**src/rtl/alu_pkg.sv**
```systemverilog
// alu_pkg: opcodes, FSM state encoding and iteration-counter sizing shared by
// alu_multicycle and alu_div_nr.
package alu_pkg;

   localparam logic [1:0] OP_ADD = 2'b00;
   localparam logic [1:0] OP_SUB = 2'b01;
   localparam logic [1:0] OP_MUL = 2'b10;
   localparam logic [1:0] OP_DIV = 2'b11;

   typedef enum logic [2:0] {IDLE, EXEC, MUL_IT, DIV_IT, DIV_FIX, DONE} state_t;

   function automatic int cnt_width(input int w);
      return $clog2(w + 1);
   endfunction

endpackage

```
**src/rtl/alu_div_nr.sv**
```systemverilog
// alu_div_nr: unsigned non-restoring divider, one quotient bit per step plus a
// final remainder fix. Built only when ALU_DIV_EN is defined.
`ifdef ALU_DIV_EN
module alu_div_nr #(
   parameter int WIDTH = 8
) (
   input  logic             clk,
   input  logic             reset,
   input  logic             load,
   input  logic             step,
   input  logic             fix,
   input  logic [WIDTH-1:0] dividend,
   input  logic [WIDTH-1:0] divisor,
   output logic [WIDTH-1:0] quotient,
   output logic [WIDTH-1:0] remainder
);
   logic [WIDTH:0]   r, r_s, r_n;
   logic [WIDTH-1:0] q, d;

   // Dropping r[W] in the shift is safe: the true next remainder lies in [-d, d),
   // so modulo-2^(W+1) arithmetic still yields it exactly.
   assign r_s = {r[WIDTH-1:0], q[WIDTH-1]};
   assign r_n = r[WIDTH] ? r_s + {1'b0, d} : r_s - {1'b0, d};

   always_ff @(posedge clk or negedge reset) begin
      if (!reset) begin
         r <= '0;
         q <= '0;
         d <= '0;
      end else if (load) begin
         r <= '0;
         q <= dividend;
         d <= divisor;
      end else if (step) begin
         r <= r_n;
         q <= {q[WIDTH-2:0], ~r_n[WIDTH]};
      end else if (fix && r[WIDTH]) begin
         r <= r + {1'b0, d};
      end
   end

   assign quotient  = q;
   assign remainder = r[WIDTH-1:0];
endmodule
`endif

```
**src/rtl/alu_multicycle.sv**
```systemverilog
// alu_multicycle: multi-cycle ALU (ADD/SUB, signed Booth MUL, unsigned DIV) with
// busy/done handshake and flags. Define ALU_DIV_EN to build the divider.
module alu_multicycle
   import alu_pkg::*;
#(
   parameter int WIDTH = 8
) (
   input  logic             clk,
   input  logic             reset,
   input  logic             start,
   input  logic [1:0]       opcode,
   input  logic [WIDTH-1:0] inbus_a,
   input  logic [WIDTH-1:0] inbus_b,
   output logic [WIDTH-1:0] outbus,
   output logic [WIDTH-1:0] outbus_hi,
   output logic             busy,
   output logic             done,
   output logic             flag_zero,
   output logic             flag_carry,
   output logic             flag_ovf,
   output logic             flag_dbz
);
   localparam int CW = cnt_width(WIDTH);

   state_t             state;
   logic [1:0]         op_q;
   logic [WIDTH-1:0]   a_q, b_q, b_eff;
   logic [CW-1:0]      cnt;
   logic               ph;
   logic [WIDTH:0]     sum_q, sum_c, hi_ext, booth_hi;
   logic [2*WIDTH:0]   acc;
   logic [2*WIDTH-1:0] prod;
   logic               add_ovf, mul_ovf;

   assign b_eff    = (op_q == OP_ADD) ? b_q : ~b_q;
   assign sum_c    = {1'b0, a_q} + {1'b0, b_eff} + {{WIDTH{1'b0}}, op_q == OP_SUB};
   assign add_ovf  = (a_q[WIDTH-1] ~^ b_eff[WIDTH-1]) & (a_q[WIDTH-1] ^ sum_q[WIDTH-1]);
   // Booth partial sum kept one bit wider so -2^(W-1) multiplicands cannot overflow.
   assign hi_ext   = {acc[2*WIDTH], acc[2*WIDTH:WIDTH+1]};
   assign booth_hi = (acc[1:0] == 2'b01) ? hi_ext + {a_q[WIDTH-1], a_q} :
                     (acc[1:0] == 2'b10) ? hi_ext - {a_q[WIDTH-1], a_q} : hi_ext;
   assign prod     = acc[2*WIDTH:1];
   assign mul_ovf  = !(&prod[2*WIDTH-1:WIDTH-1] || ~|prod[2*WIDTH-1:WIDTH-1]);

`ifdef ALU_DIV_EN
   logic [WIDTH-1:0] quo, rem;

   alu_div_nr #(.WIDTH(WIDTH)) u_div (
      .clk      (clk),
      .reset    (reset),
      .load     (state == DIV_IT && ph),
      .step     (state == DIV_IT && !ph),
      .fix      (state == DIV_FIX && ph),
      .dividend (a_q),
      .divisor  (b_q),
      .quotient (quo),
      .remainder(rem)
   );
`endif

   // ph marks the first cycle of a state: operand load/execute before iterating or committing.
   always_ff @(posedge clk or negedge reset) begin
      if (!reset) begin
         state      <= IDLE;
         op_q       <= '0;
         a_q        <= '0;
         b_q        <= '0;
         cnt        <= '0;
         ph         <= 1'b0;
         sum_q      <= '0;
         acc        <= '0;
         outbus     <= '0;
         outbus_hi  <= '0;
         busy       <= 1'b0;
         done       <= 1'b0;
         flag_zero  <= 1'b0;
         flag_carry <= 1'b0;
         flag_ovf   <= 1'b0;
         flag_dbz   <= 1'b0;
      end else begin
         case (state)
            IDLE: if (start) begin
               op_q  <= opcode;
               a_q   <= inbus_a;
               b_q   <= inbus_b;
               cnt   <= '0;
               ph    <= 1'b1;
               busy  <= 1'b1;
               state <= (opcode == OP_MUL) ? MUL_IT :
`ifdef ALU_DIV_EN
                        (opcode == OP_DIV && inbus_b != '0) ? DIV_IT :
`endif
                        EXEC;
            end
            EXEC: if (ph) begin
               sum_q <= sum_c;
               ph    <= 1'b0;
            end else begin
               if (op_q == OP_DIV) begin
`ifdef ALU_DIV_EN
                  outbus    <= '1;
                  outbus_hi <= a_q;
`else
                  outbus    <= '0;
                  outbus_hi <= '0;
`endif
                  flag_zero  <= 1'b0;
                  flag_carry <= 1'b0;
                  flag_ovf   <= 1'b0;
                  flag_dbz   <= 1'b1;
               end else begin
                  outbus     <= sum_q[WIDTH-1:0];
                  outbus_hi  <= '0;
                  flag_zero  <= sum_q[WIDTH-1:0] == '0;
                  flag_carry <= sum_q[WIDTH];
                  flag_ovf   <= add_ovf;
                  flag_dbz   <= 1'b0;
               end
               done  <= 1'b1;
               state <= DONE;
            end
            MUL_IT: if (ph) begin
               acc <= {{WIDTH{1'b0}}, b_q, 1'b0};
               ph  <= 1'b0;
            end else if (cnt != CW'(WIDTH)) begin
               acc <= {booth_hi, acc[WIDTH:1]};
               cnt <= cnt + 1'b1;
            end else begin
               outbus     <= prod[WIDTH-1:0];
               outbus_hi  <= prod[2*WIDTH-1:WIDTH];
               flag_zero  <= prod == '0;
               flag_carry <= 1'b0;
               flag_ovf   <= mul_ovf;
               flag_dbz   <= 1'b0;
               done       <= 1'b1;
               state      <= DONE;
            end
`ifdef ALU_DIV_EN
            DIV_IT: if (ph) begin
               ph <= 1'b0;
            end else begin
               cnt <= cnt + 1'b1;
               if (cnt == CW'(WIDTH - 1)) begin
                  ph    <= 1'b1;
                  state <= DIV_FIX;
               end
            end
            DIV_FIX: if (ph) begin
               ph <= 1'b0;
            end else begin
               outbus     <= quo;
               outbus_hi  <= rem;
               flag_zero  <= quo == '0;
               flag_carry <= 1'b0;
               flag_ovf   <= 1'b0;
               flag_dbz   <= 1'b0;
               done       <= 1'b1;
               state      <= DONE;
            end
`endif
            DONE: begin
               done  <= 1'b0;
               busy  <= 1'b0;
               state <= IDLE;
            end
            default: state <= IDLE;
         endcase
      end
   end
endmodule

```
**config.mk**
```make
export PLATFORM = asap7
export DESIGN_NAME = alu_multicycle
export DESIGN_NICKNAME = d
export VERILOG_FILES = /design/src/rtl/alu_pkg.sv /design/src/rtl/alu_div_nr.sv /design/src/rtl/alu_multicycle.sv
export SDC_FILE = /design/constraint.sdc
export NUM_CORES = 1
export LEC_CHECK = 0
export ABC_AREA = 0
export BUFFER_PORTS_ARGS = -buffer_cell BUFx4_ASAP7_75t_R
export CORE_ASPECT_RATIO = 1.25
export CORE_MARGIN = 2
export CORE_UTILIZATION = 30
export CORNER = WC
export DETAILED_ROUTE_END_ITERATION = 6
export GPL_TIMING_DRIVEN = 0
export SLEW_MARGIN = 20
export SYNTH_ARGS = -nofsm -noshare
export SYNTH_HDL_FRONTEND = slang
export SYNTH_SLANG_ARGS = --single-unit
```
**constraint.sdc**
```tcl
# times in ps, capacitances in fF
create_clock -name clk -period 680 [get_ports clk]
set_input_delay 34 -clock clk [delete_from_list [all_inputs] [get_ports clk]]
set_output_delay 34 -clock clk [all_outputs]
set_load 1 [all_outputs]
```
==> results.toml, run 1 <==
[cts]
htreeDepth = 3
worst_setup_hold_path_clk_slew_ps = 39
insertion_delay_ps = 96
cts_sinks = 74
clk_path_buf_depth = 2
cts_inserted_buffers = 9
tritoncts = "built"
root_buffer = "BUFx4"

[worst_setup_path]
end_kind = "register"
critPathRequiredTime_ps = 748
startpoint_type = "register"
cp.arrival_ps = 734
critical_path_class = "reg2reg"
path_max_fanout = 7

[timing]
post-route-period-util = 0.981
max_freq_ghz = 1.50
setup_tns_ps = 0
rsz0062_at_grt = "yes"
final.min_clock_period_ps = 667
worstMarginPinSlew_ps = 155
hold_violations = 0
maxSlewViolCount = 0
setup_viol = 0
fin_ws_ps = 13.2
skew_ps = 6.79
slew_headroom = 0.516

[routing]
drc = 0
wl_mm = 1.61
viasPerCell = 6.44
dr_wl_m3_um = 843
drt_pass1_iterations = 3
via_count = 5364
wl_m4_um = 93
drtIter0Drc = 139
wl_m2_um = 646
ant_nets = 0
avgRoutedWirePerCell_um = 1.94

[placed_design]
place_congestion = 0.559
place_ws_ps = -63.3
dp_cells = 777
place_hpwl_mm = 1.28
placed_area_um2 = 84.6
port_buffers = 42

[layout]
synthToLayoutAreaGrowth_pct = 22.6
mostFrequentLayoutCells = "BUFx2 (87), DFFASRHQNx1 (74), TIEHIx1 (74), INVx1 (61), AO21x1 (52)"
final_layout_size_suffix_gt1_frac = 0.399
fin_nets = 730
final_common_cell = "BUFx2"
stdcell_count = 833
antenna_cells = 0
final_area_um2 = 89.2

[synth]
synth_top_area_share = 0.385
ys_ff_latch = 74
synthCells = 534
synth_largest_area_cell = "DFFASRHQNx1"
synthArstFlopShare = 1.00
synth_area_leaders = "DFFASRHQNx1 (39%), AO21x1 (6.2%), BUFx2 (4.6%), OA211x2 (4.3%), NAND2x1 (3.8%)"
ys_warn_count = 1
seq_area_frac_synth = 0.385
ys.flop_type = "DFFASRHQNx1"
post_synth_num_cell_types = 41
syn-cell-area_um2 = 72.8
syn_area_per_cell_um2 = 0.136

[global_route]
grt_pass1_wl_mm = 2.61
grt_start_max_net_pins = 28
grt_pass1_vias = 4962
grt_usage = 0.0523
grt.overflow.total = 0

[power]
cellLeakagePower_uw = 0.890
p_total_uw = 771
ir_worst_vdd_mv = 2.04
powerDensity_mw_per_mm2 = 8640

[hold_path]
hp-class = "in2reg"

[floorplanning]
dieArea_um2 = 384
core_um2 = 236
die_w_um = 17.9
row_count = 63
ioPinCount = 43
die_h_um = 21.4
start_util = 0.308

[run]
maxCapViolations = 0

[status]
status = "complete, no violations"
[synthesized netlist by cell type (3+ instances only)]
master / count
AND2x2: 16
AND3x1: 9
AND4x1: 6
AND5x1: 4
AO21x1: 52
AO221x1: 6
AO22x1: 4
AO32x1: 18
AOI21x1: 15
BUFx2: 46
BUFx3: 5
DFFASRHQNx1: 74
FAx1: 7
INVx1: 62
MAJx2: 11
NAND2x1: 32
NOR2x1: 24
OA211x2: 27
OA21x2: 20
OA221x2: 3
OA22x2: 3
OAI21x1: 9
OR2x2: 16
OR3x1: 15
OR4x1: 5
XNOR2x2: 15
XOR2x2: 9
[worst max-delay path, cell delays in order (launching register included)]
cell and delay, ps:
DFFASRHQNx1 98, BUFx6f 40, NAND2x2 21, XOR2x2 44, FAx1 44, INVx1 29, OR3x1 53, AND2x2 34
OA211x2 50, OR2x2 36, OA211x2 51, OR2x2 40, FAx1 50, OA21x2 45
[path summary, 6_finish.rpt]
path / startpoint / to / slack [ps] / cells past startpoint
worst max-delay path: op_q[1]$_DFFE_PN0P_ / sum_q[7]$_DFFE_PN0P_ / 13 / 13
worst min-delay path: inbus_a[1] / a_q[1]$_DFFE_PN0P_ / 3 / 3
worst max register to register: op_q[1]$_DFFE_PN0P_ / sum_q[7]$_DFFE_PN0P_ / 13 / 13
worst min register to register: flag_carry$_DFFE_PN0P_ / flag_carry$_DFFE_PN0P_ / 82 / 1
max in group asynchronous: reset / a_q[0]$_DFFE_PN0P_ / 594 / 4
min in group asynchronous: reset / outbus_hi[0]$_DFFE_PN0P_ / 7 / 4
[sequential cells by signal (all words and copies together) (netlist names), 2 cells and up]
signal	flops
sum_q	9
cnt	4
outbus_hi	8
op_q	2
b_q	8
outbus	8
state	3
a_q	8
acc	17
[stage by stage]
step / utilization / hold slack, ps
2_1_floorplan: - / 5.75
3_3_place_gp: 0.356 / 82.2
3_5_place_dp: 0.358 / 58.2
5_1_grt: 0.378 / 0.179
6_report: 0.378 / 3.45
4_1_cts: 0.373 / 0.796
[power breakdown]
group | switching (µW) | leakage (µW) | internal (µW) | total, µW
sequential | 40.7 | 0.169 | 154 | 194
combinational | 232 | 0.694 | 277 | 511
clock | 38.8 | 0.0269 | 27.0 | 65.8
total | 312 | 0.890 | 458 | 771
[cell families after synthesis]
logic type,after synthesis,synth area share
and+or+nand+nor,131,0.165
buffers and inverters,120,0.0993
DFF,74,0.385
adders and majority gates,18,0.0395
other,1,0.000601
AOI/OAI and AO/OA,166,0.258
xor gates and xnor gates,24,0.0529
[repair_timing]
item	CTS	global route
setup buffers	2	0
setup endpoints to repair	3	4
pin swaps	2	3
hold endpoints to repair	41	14
gates resized for setup	0	2
hold buffers	24	14
[layout make-up]
class | instances | area, µm²
fillers | 1211 | 147
well taps | 126 | 3.67
tie cells | 74 | 3.24
multi-input cells | 339 | 37.5
clock inverters | 5 | 0.467
plain buffers | 54 | 4.26
repair buffers | 84 | 7.84
clock buffers | 11 | 1.17
flip-flops and latches | 74 | 28.1
inverters | 66 | 3.05
[routing by layer]
metal,vias to the layer above,track usage,part of all wire
M4,29,0.0118,0.058
M5,0,0.0113,0.019
M7,-,0,0
M2,3044,0.117,0.40
M3,223,0.112,0.52
M6,0,0,0
M1,2068,-,-
Power figures use the tool's default switching activity.
==> run 2: changes to the inputs <==
- ABC_CLOCK_PERIOD_IN_PS: default -> 680
- PLACE_DENSITY_LB_ADDON: default -> 0.08
==> run 2 against run 1 <==
  * Die area did not move
  * Sequential cell count unchanged
  * Clock power is 2% higher
  * Combinational power up 0.8%
  * Via count grew 1.3%
==> results.toml, run 2 (same netlist as run 1, synthesis figures left out) <==
[layout]
largest_registers = "acc: 17 flops, sum_q: 9 flops"
mostFrequentLayoutCells = "BUFx2 (91), DFFASRHQNx1 (74), TIEHIx1 (74), INVx1 (61), AO21x1 (52)"
final_common_cell = "BUFx2"
largest_reg_flops = 17
multi_input_area_um2 = 37.5
regArea_um2 = 28.1
final_layout_size_suffix_gt1_frac = 0.402
fill_cells = 1205
largest_register = "acc"
stdcell_count = 837
fin_nets = 734
antenna_cells = 0
synthToLayoutAreaGrowth_pct = 23.1

[routing]
ant_nets = 0
avgRoutedWirePerCell_um = 2.15
drt_pass1_iterations = 4
drtIter0Drc = 102
viasPerCell = 6.49
wl_mm = 1.80
drc = 0
via_count = 5436

[timing]
maxSlewViolCount = 0
post-route-period-util = 0.974
setup_tns_ps = 0
final.min_clock_period_ps = 662
rsz0062_at_grt = "yes"
max_freq_ghz = 1.51
slew_headroom = 0.515
hold_violations = 0
setup_viol = 0
worstMarginPinSlew_ps = 155
skew_ps = 7.87

[cts]
clk_path_buf_depth = 2
worst_setup_hold_path_clk_slew_ps = 40
cts_sinks = 74
tritoncts = "built"
htreeDepth = 3
root_buffer = "BUFx4"
cts_inserted_buffers = 9
insertion_delay_ps = 97

[floorplanning]
core_um2 = 236
ioPinCount = 43
die_w_um = 17.9
start_util = 0.308
die_h_um = 21.4
dieArea_um2 = 384
row_count = 63

[global_route]
grt_pass1_vias = 5077
grt_start_max_net_pins = 30
grt_pass1_wl_mm = 2.82
grt_usage = 0.0579
grt.overflow.total = 0

[placed_design]
place_congestion = 0.552
dp_cells = 777
port_buffers = 42
place_hpwl_mm = 1.41

[worst_setup_path]
critical_path_class = "reg2reg"
path_max_fanout = 6
cp.arrival_ps = 732
startpoint_type = "register"
end_kind = "register"
reg2regPathDepth = 13
critPathRequiredTime_ps = 750

[power]
cellLeakagePower_uw = 0.895
ir_worst_vdd_mv = 1.89
powerDensity_mw_per_mm2 = 8680

[run]
maxCapViolations = 0

[status]
status = "complete, no violations"

[hold_path]
hp-class = "in2async"
## run 2: what timing repair did
item | in CTS | in global routing
hold endpoints to repair | 38 | 1
pin swaps | 2 | 2
setup buffers | 2 | 3
resized for setup | 1 | 2
setup endpoints to repair | 3 | 5
hold buffers | 38 | 1
## run 2: final timing paths
| kind | to | startpoint | slack [ps] |
|---|---|---|---|
| worst max-delay path | sum_q[7]$_DFFE_PN0P_ | op_q[0]$_DFFE_PN0P_ | 18 |
| worst min-delay path | a_q[7]$_DFFE_PN0P_ | reset | 12 |
| worst max register to register | sum_q[7]$_DFFE_PN0P_ | op_q[0]$_DFFE_PN0P_ | 18 |
| worst min register to register | flag_ovf$_DFFE_PN0P_ | flag_ovf$_DFFE_PN0P_ | 83 |
| max in group asynchronous | acc[8]$_DFFE_PN0P_ | reset | 592 |
| min in group clk | a_q[0]$_DFFE_PN0P_ | inbus_a[0] | 25 |
## run 2: where the power goes
group          internal (µW)  switching, µW  leakage, µW
registers                153           41.9        0.169
clock network           27.7           39.4       0.0275
logic                    280            234        0.699
total                    461            315        0.895
## run 2: worst max-delay path, cell delays in order, from the launching register on
cell and delay, ps:
DFFASRHQNx1 99, BUFx6f 39, NAND2x2 18, XOR2x2 44, FAx1 39, INVx1 30, OR3x1 54, AND2x2 35
OA211x2 51, OR2x2 37, OA211x2 51, OR2x2 41, FAx1 52, OA21x2 44
## run 2: final cells by class
cell class | count | share of cell area
plain buffers | 54 | 0.0482
clock buffers | 11 | 0.0133
clock inverters | 5 | 0.00505
inverters | 66 | 0.0340
multi-input cells | 339 | 0.418
flip-flops and latches | 74 | 0.313
well taps | 126 | 0.0410
tie cells | 74 | 0.0361
repair buffers | 88 | 0.0908
## run 2: per-stage QoR
step           total power, µW  setup slack, ps  hold slack [ps]   util  area [µm²]
2_1_floorplan              623            -26.1             5.75      -        76.0
3_3_place_gp               706            -66.4             82.3  0.356        84.0
3_5_place_dp               710            -72.9             58.7  0.358        84.6
4_1_cts                    783             1.46             2.69  0.378        89.2
5_1_grt                    816            -3.30             4.52  0.379        89.6
6_report                   777             17.6             12.3  0.379        89.6
## run 2: routing by layer
layer | part of all wire | vias to the layer above | GRT usage | wire [µm]
M1 | - | 2076 | - | -
M2 | 0.42 | 3153 | 0.130 | 752
M3 | 0.51 | 175 | 0.122 | 924
M4 | 0.051 | 32 | 0.0137 | 91
M5 | 0.018 | 0 | 0.0140 | 33
M6 | 0 | 0 | 0 | 0
M7 | 0 | - | 0 | 0
==> run 3: changes to the inputs <==
- ABC_CLOCK_PERIOD_IN_PS: 680 -> 540
- clock period: 680 -> 540 ps (I/O delays scaled with it)
==> run 3 against run 2 <==
  * Clock power up 49%
  * Wire length grew 2.9%
  * Highest routed layer unchanged
  * Utilization rose by 0.89 points
  * Combinational power up 31%
  * Clock skew up 0.25 ps
  * Sequential share of layout area down 0.72 points
  * First-iteration DRC count rose by 34%
  * Final area grew 2.3%
  * Largest cell class unchanged
  * Setup slack worse by 140 ps
  * Critical endpoint unchanged
  * Non-clock buffer count increased by 15
  * The flow now finishes with violations (setup timing)
  * Total power grew 31%
  * Via count grew 2.3%
==> results.toml, run 3 (same netlist as run 1, synthesis figures left out) <==
[status]
status = "finished, violations left"
violations = "setup timing"

[floorplanning]
die_w_um = 17.9
row_count = 63
die_h_um = 21.4
dieArea_um2 = 384
core_um2 = 236
ioPinCount = 43
start_util = 0.308

[cts]
clk_path_buf_depth = 2
worst_setup_hold_path_clk_slew_ps = 42
tritoncts = "built"
cts_inserted_buffers = 9
cts_sinks = 74
root_buffer = "BUFx4"
insertion_delay_ps = 99
htreeDepth = 3

[routing]
drc = 0
via_count = 5563
viasPerCell = 6.53
avgRoutedWirePerCell_um = 2.18
wl_mm = 1.85
ant_nets = 0
drtIter0Drc = 137
drt_pass1_iterations = 4

[global_route]
grt_pass1_wl_mm = 2.83
grt.busiest_layer = "M2"
m3_usage = 0.123
grt_usage = 0.0588
gr-usage-m2 = 0.129
grt.overflow.total = 0
grt_start_max_net_pins = 31
grt_use_m4 = 0.0176
grt_pass1_vias = 4955

[layout]
antenna_cells = 0
largest_registers = "acc: 17 flops, sum_q: 9 flops"
final_layout_size_suffix_gt1_frac = 0.417
largest_register = "acc"
finalCoreUtilization = 0.388
mostFrequentLayoutCells = "BUFx2 (96), DFFASRHQNx1 (74), TIEHIx1 (74), INVx1 (60), AO21x1 (52)"
fill_cells = 1223
multi_input_area_um2 = 37.5
regArea_um2 = 28.1
synthToLayoutAreaGrowth_pct = 25.9
final_area_um2 = 91.7
final_common_cell = "BUFx2"
largest_reg_flops = 17
fin_nets = 749

[power]
ir_worst_vdd_mv = 2.75
cellLeakagePower_uw = 0.931
powerDensity_mw_per_mm2 = 11100
p_total_uw = 1020

[worst_setup_path]
cp.arrival_ps = 735
end_kind = "register"
worstSetupEndpoint = "sum_q[7]$_DFFE_PN0P_"
cp-startpoint = "op_q[1]$_DFFE_PN0P_"
critPathRequiredTime_ps = 610
startpoint_type = "register"
critical_path_class = "reg2reg"
reg2reg_to = "sum_q[7]$_DFFE_PN0P_"
path_max_fanout = 3
r2r-start = "op_q[1]$_DFFE_PN0P_"
rrSetupSlack_ps = -124
reg2regPathDepth = 13

[placed_design]
placed_area_um2 = 84.6
port_buffers = 42
place_congestion = 0.557
place_hpwl_mm = 1.41

[timing]
worstMarginPinSlew_ps = 142
setup_viol = 11
hold_violations = 0
rsz0062_at_grt = "yes"
skew_ps = 8.12
post-route-period-util = 1.23
slew_headroom = 0.556
setup_tns_ps = -507
final.min_clock_period_ps = 664
fin_ws_ps = -124
maxSlewViolCount = 0
max_freq_ghz = 1.51

[run]
maxCapViolations = 0

[hold_path]
hp-class = "in2reg"
## run 3: worst min path at each step
| stage | start | end | slack, ps | cells after the start |
|---|---|---|---|---|
| floorplan | reset | a_q[0]$_DFFE_PN0P_ | -1 | 0 |
| global placement | inbus_b[7] | b_q[7]$_DFFE_PN0P_ | 75 | 2 |
| detailed placement | reset | outbus[2]$_DFFE_PN0P_ | 50 | 1 |
| CTS | reset | outbus[0]$_DFFE_PN0P_ | 0.3 | 4 |
| global route | inbus_b[6] | b_q[6]$_DFFE_PN0P_ | 8 | 4 |
| finish | inbus_a[0] | a_q[0]$_DFFE_PN0P_ | 17 | 4 |
## run 3: stage by stage
stage | hold WS [ps] | cells | worst slack [ps]
after floorplan | -1.25 | 607 | -158
after global placement | 75.3 | 775 | -202
after detailed placement | 50.0 | 777 | -211
after CTS | 0.288 | 847 | -130
after global routing | 8.36 | 852 | -145
final | 16.6 | 852 | -124
## run 3: final cells by class
type,count,share of cell area
multi-input cells,339,0.409
clock buffers,13,0.0186
repair buffers,106,0.106
tie cells,74,0.0353
well taps,126,0.0401
inverters,66,0.0340
flip-flops and latches,74,0.306
plain buffers,51,0.0453
clock inverters,3,0.00557
## run 3: metal layers
| layer | wire, µm | vias to the layer above |
|---|---|---|
| M5 | 40 | 0 |
| M3 | 947 | 245 |
| M7 | 0 | - |
| M2 | 743 | 3183 |
| M4 | 123 | 29 |
| M1 | - | 2106 |
| M6 | 0 | 0 |
## run 3: critical path, cell delays in order, from the launching register on
cell and delay [ps]:
DFFASRHQNx1 100, BUFx6f 36, NAND2x2 19, XOR2x2 45, FAx1 44, INVx1 27
OR3x1 52, AND2x2 34, OA211x2 51, OR2x2 38, OA211x2 51, OR2x2 41
FAx1 52, OA21x2 44
## run 3: what timing repair did
item,4_1_cts,5_1_grt
hold buffers,39,1
gates resized for setup,12,5
setup buffers,18,4
hold endpoints to repair,70,32
setup endpoints to repair,14,13
pin swaps,19,9
## run 3: power breakdown
part / switching [µW] / internal [µW]
Clock: 50.9 / 49.3
Sequential: 48.8 / 193
Combinational: 308 / 367
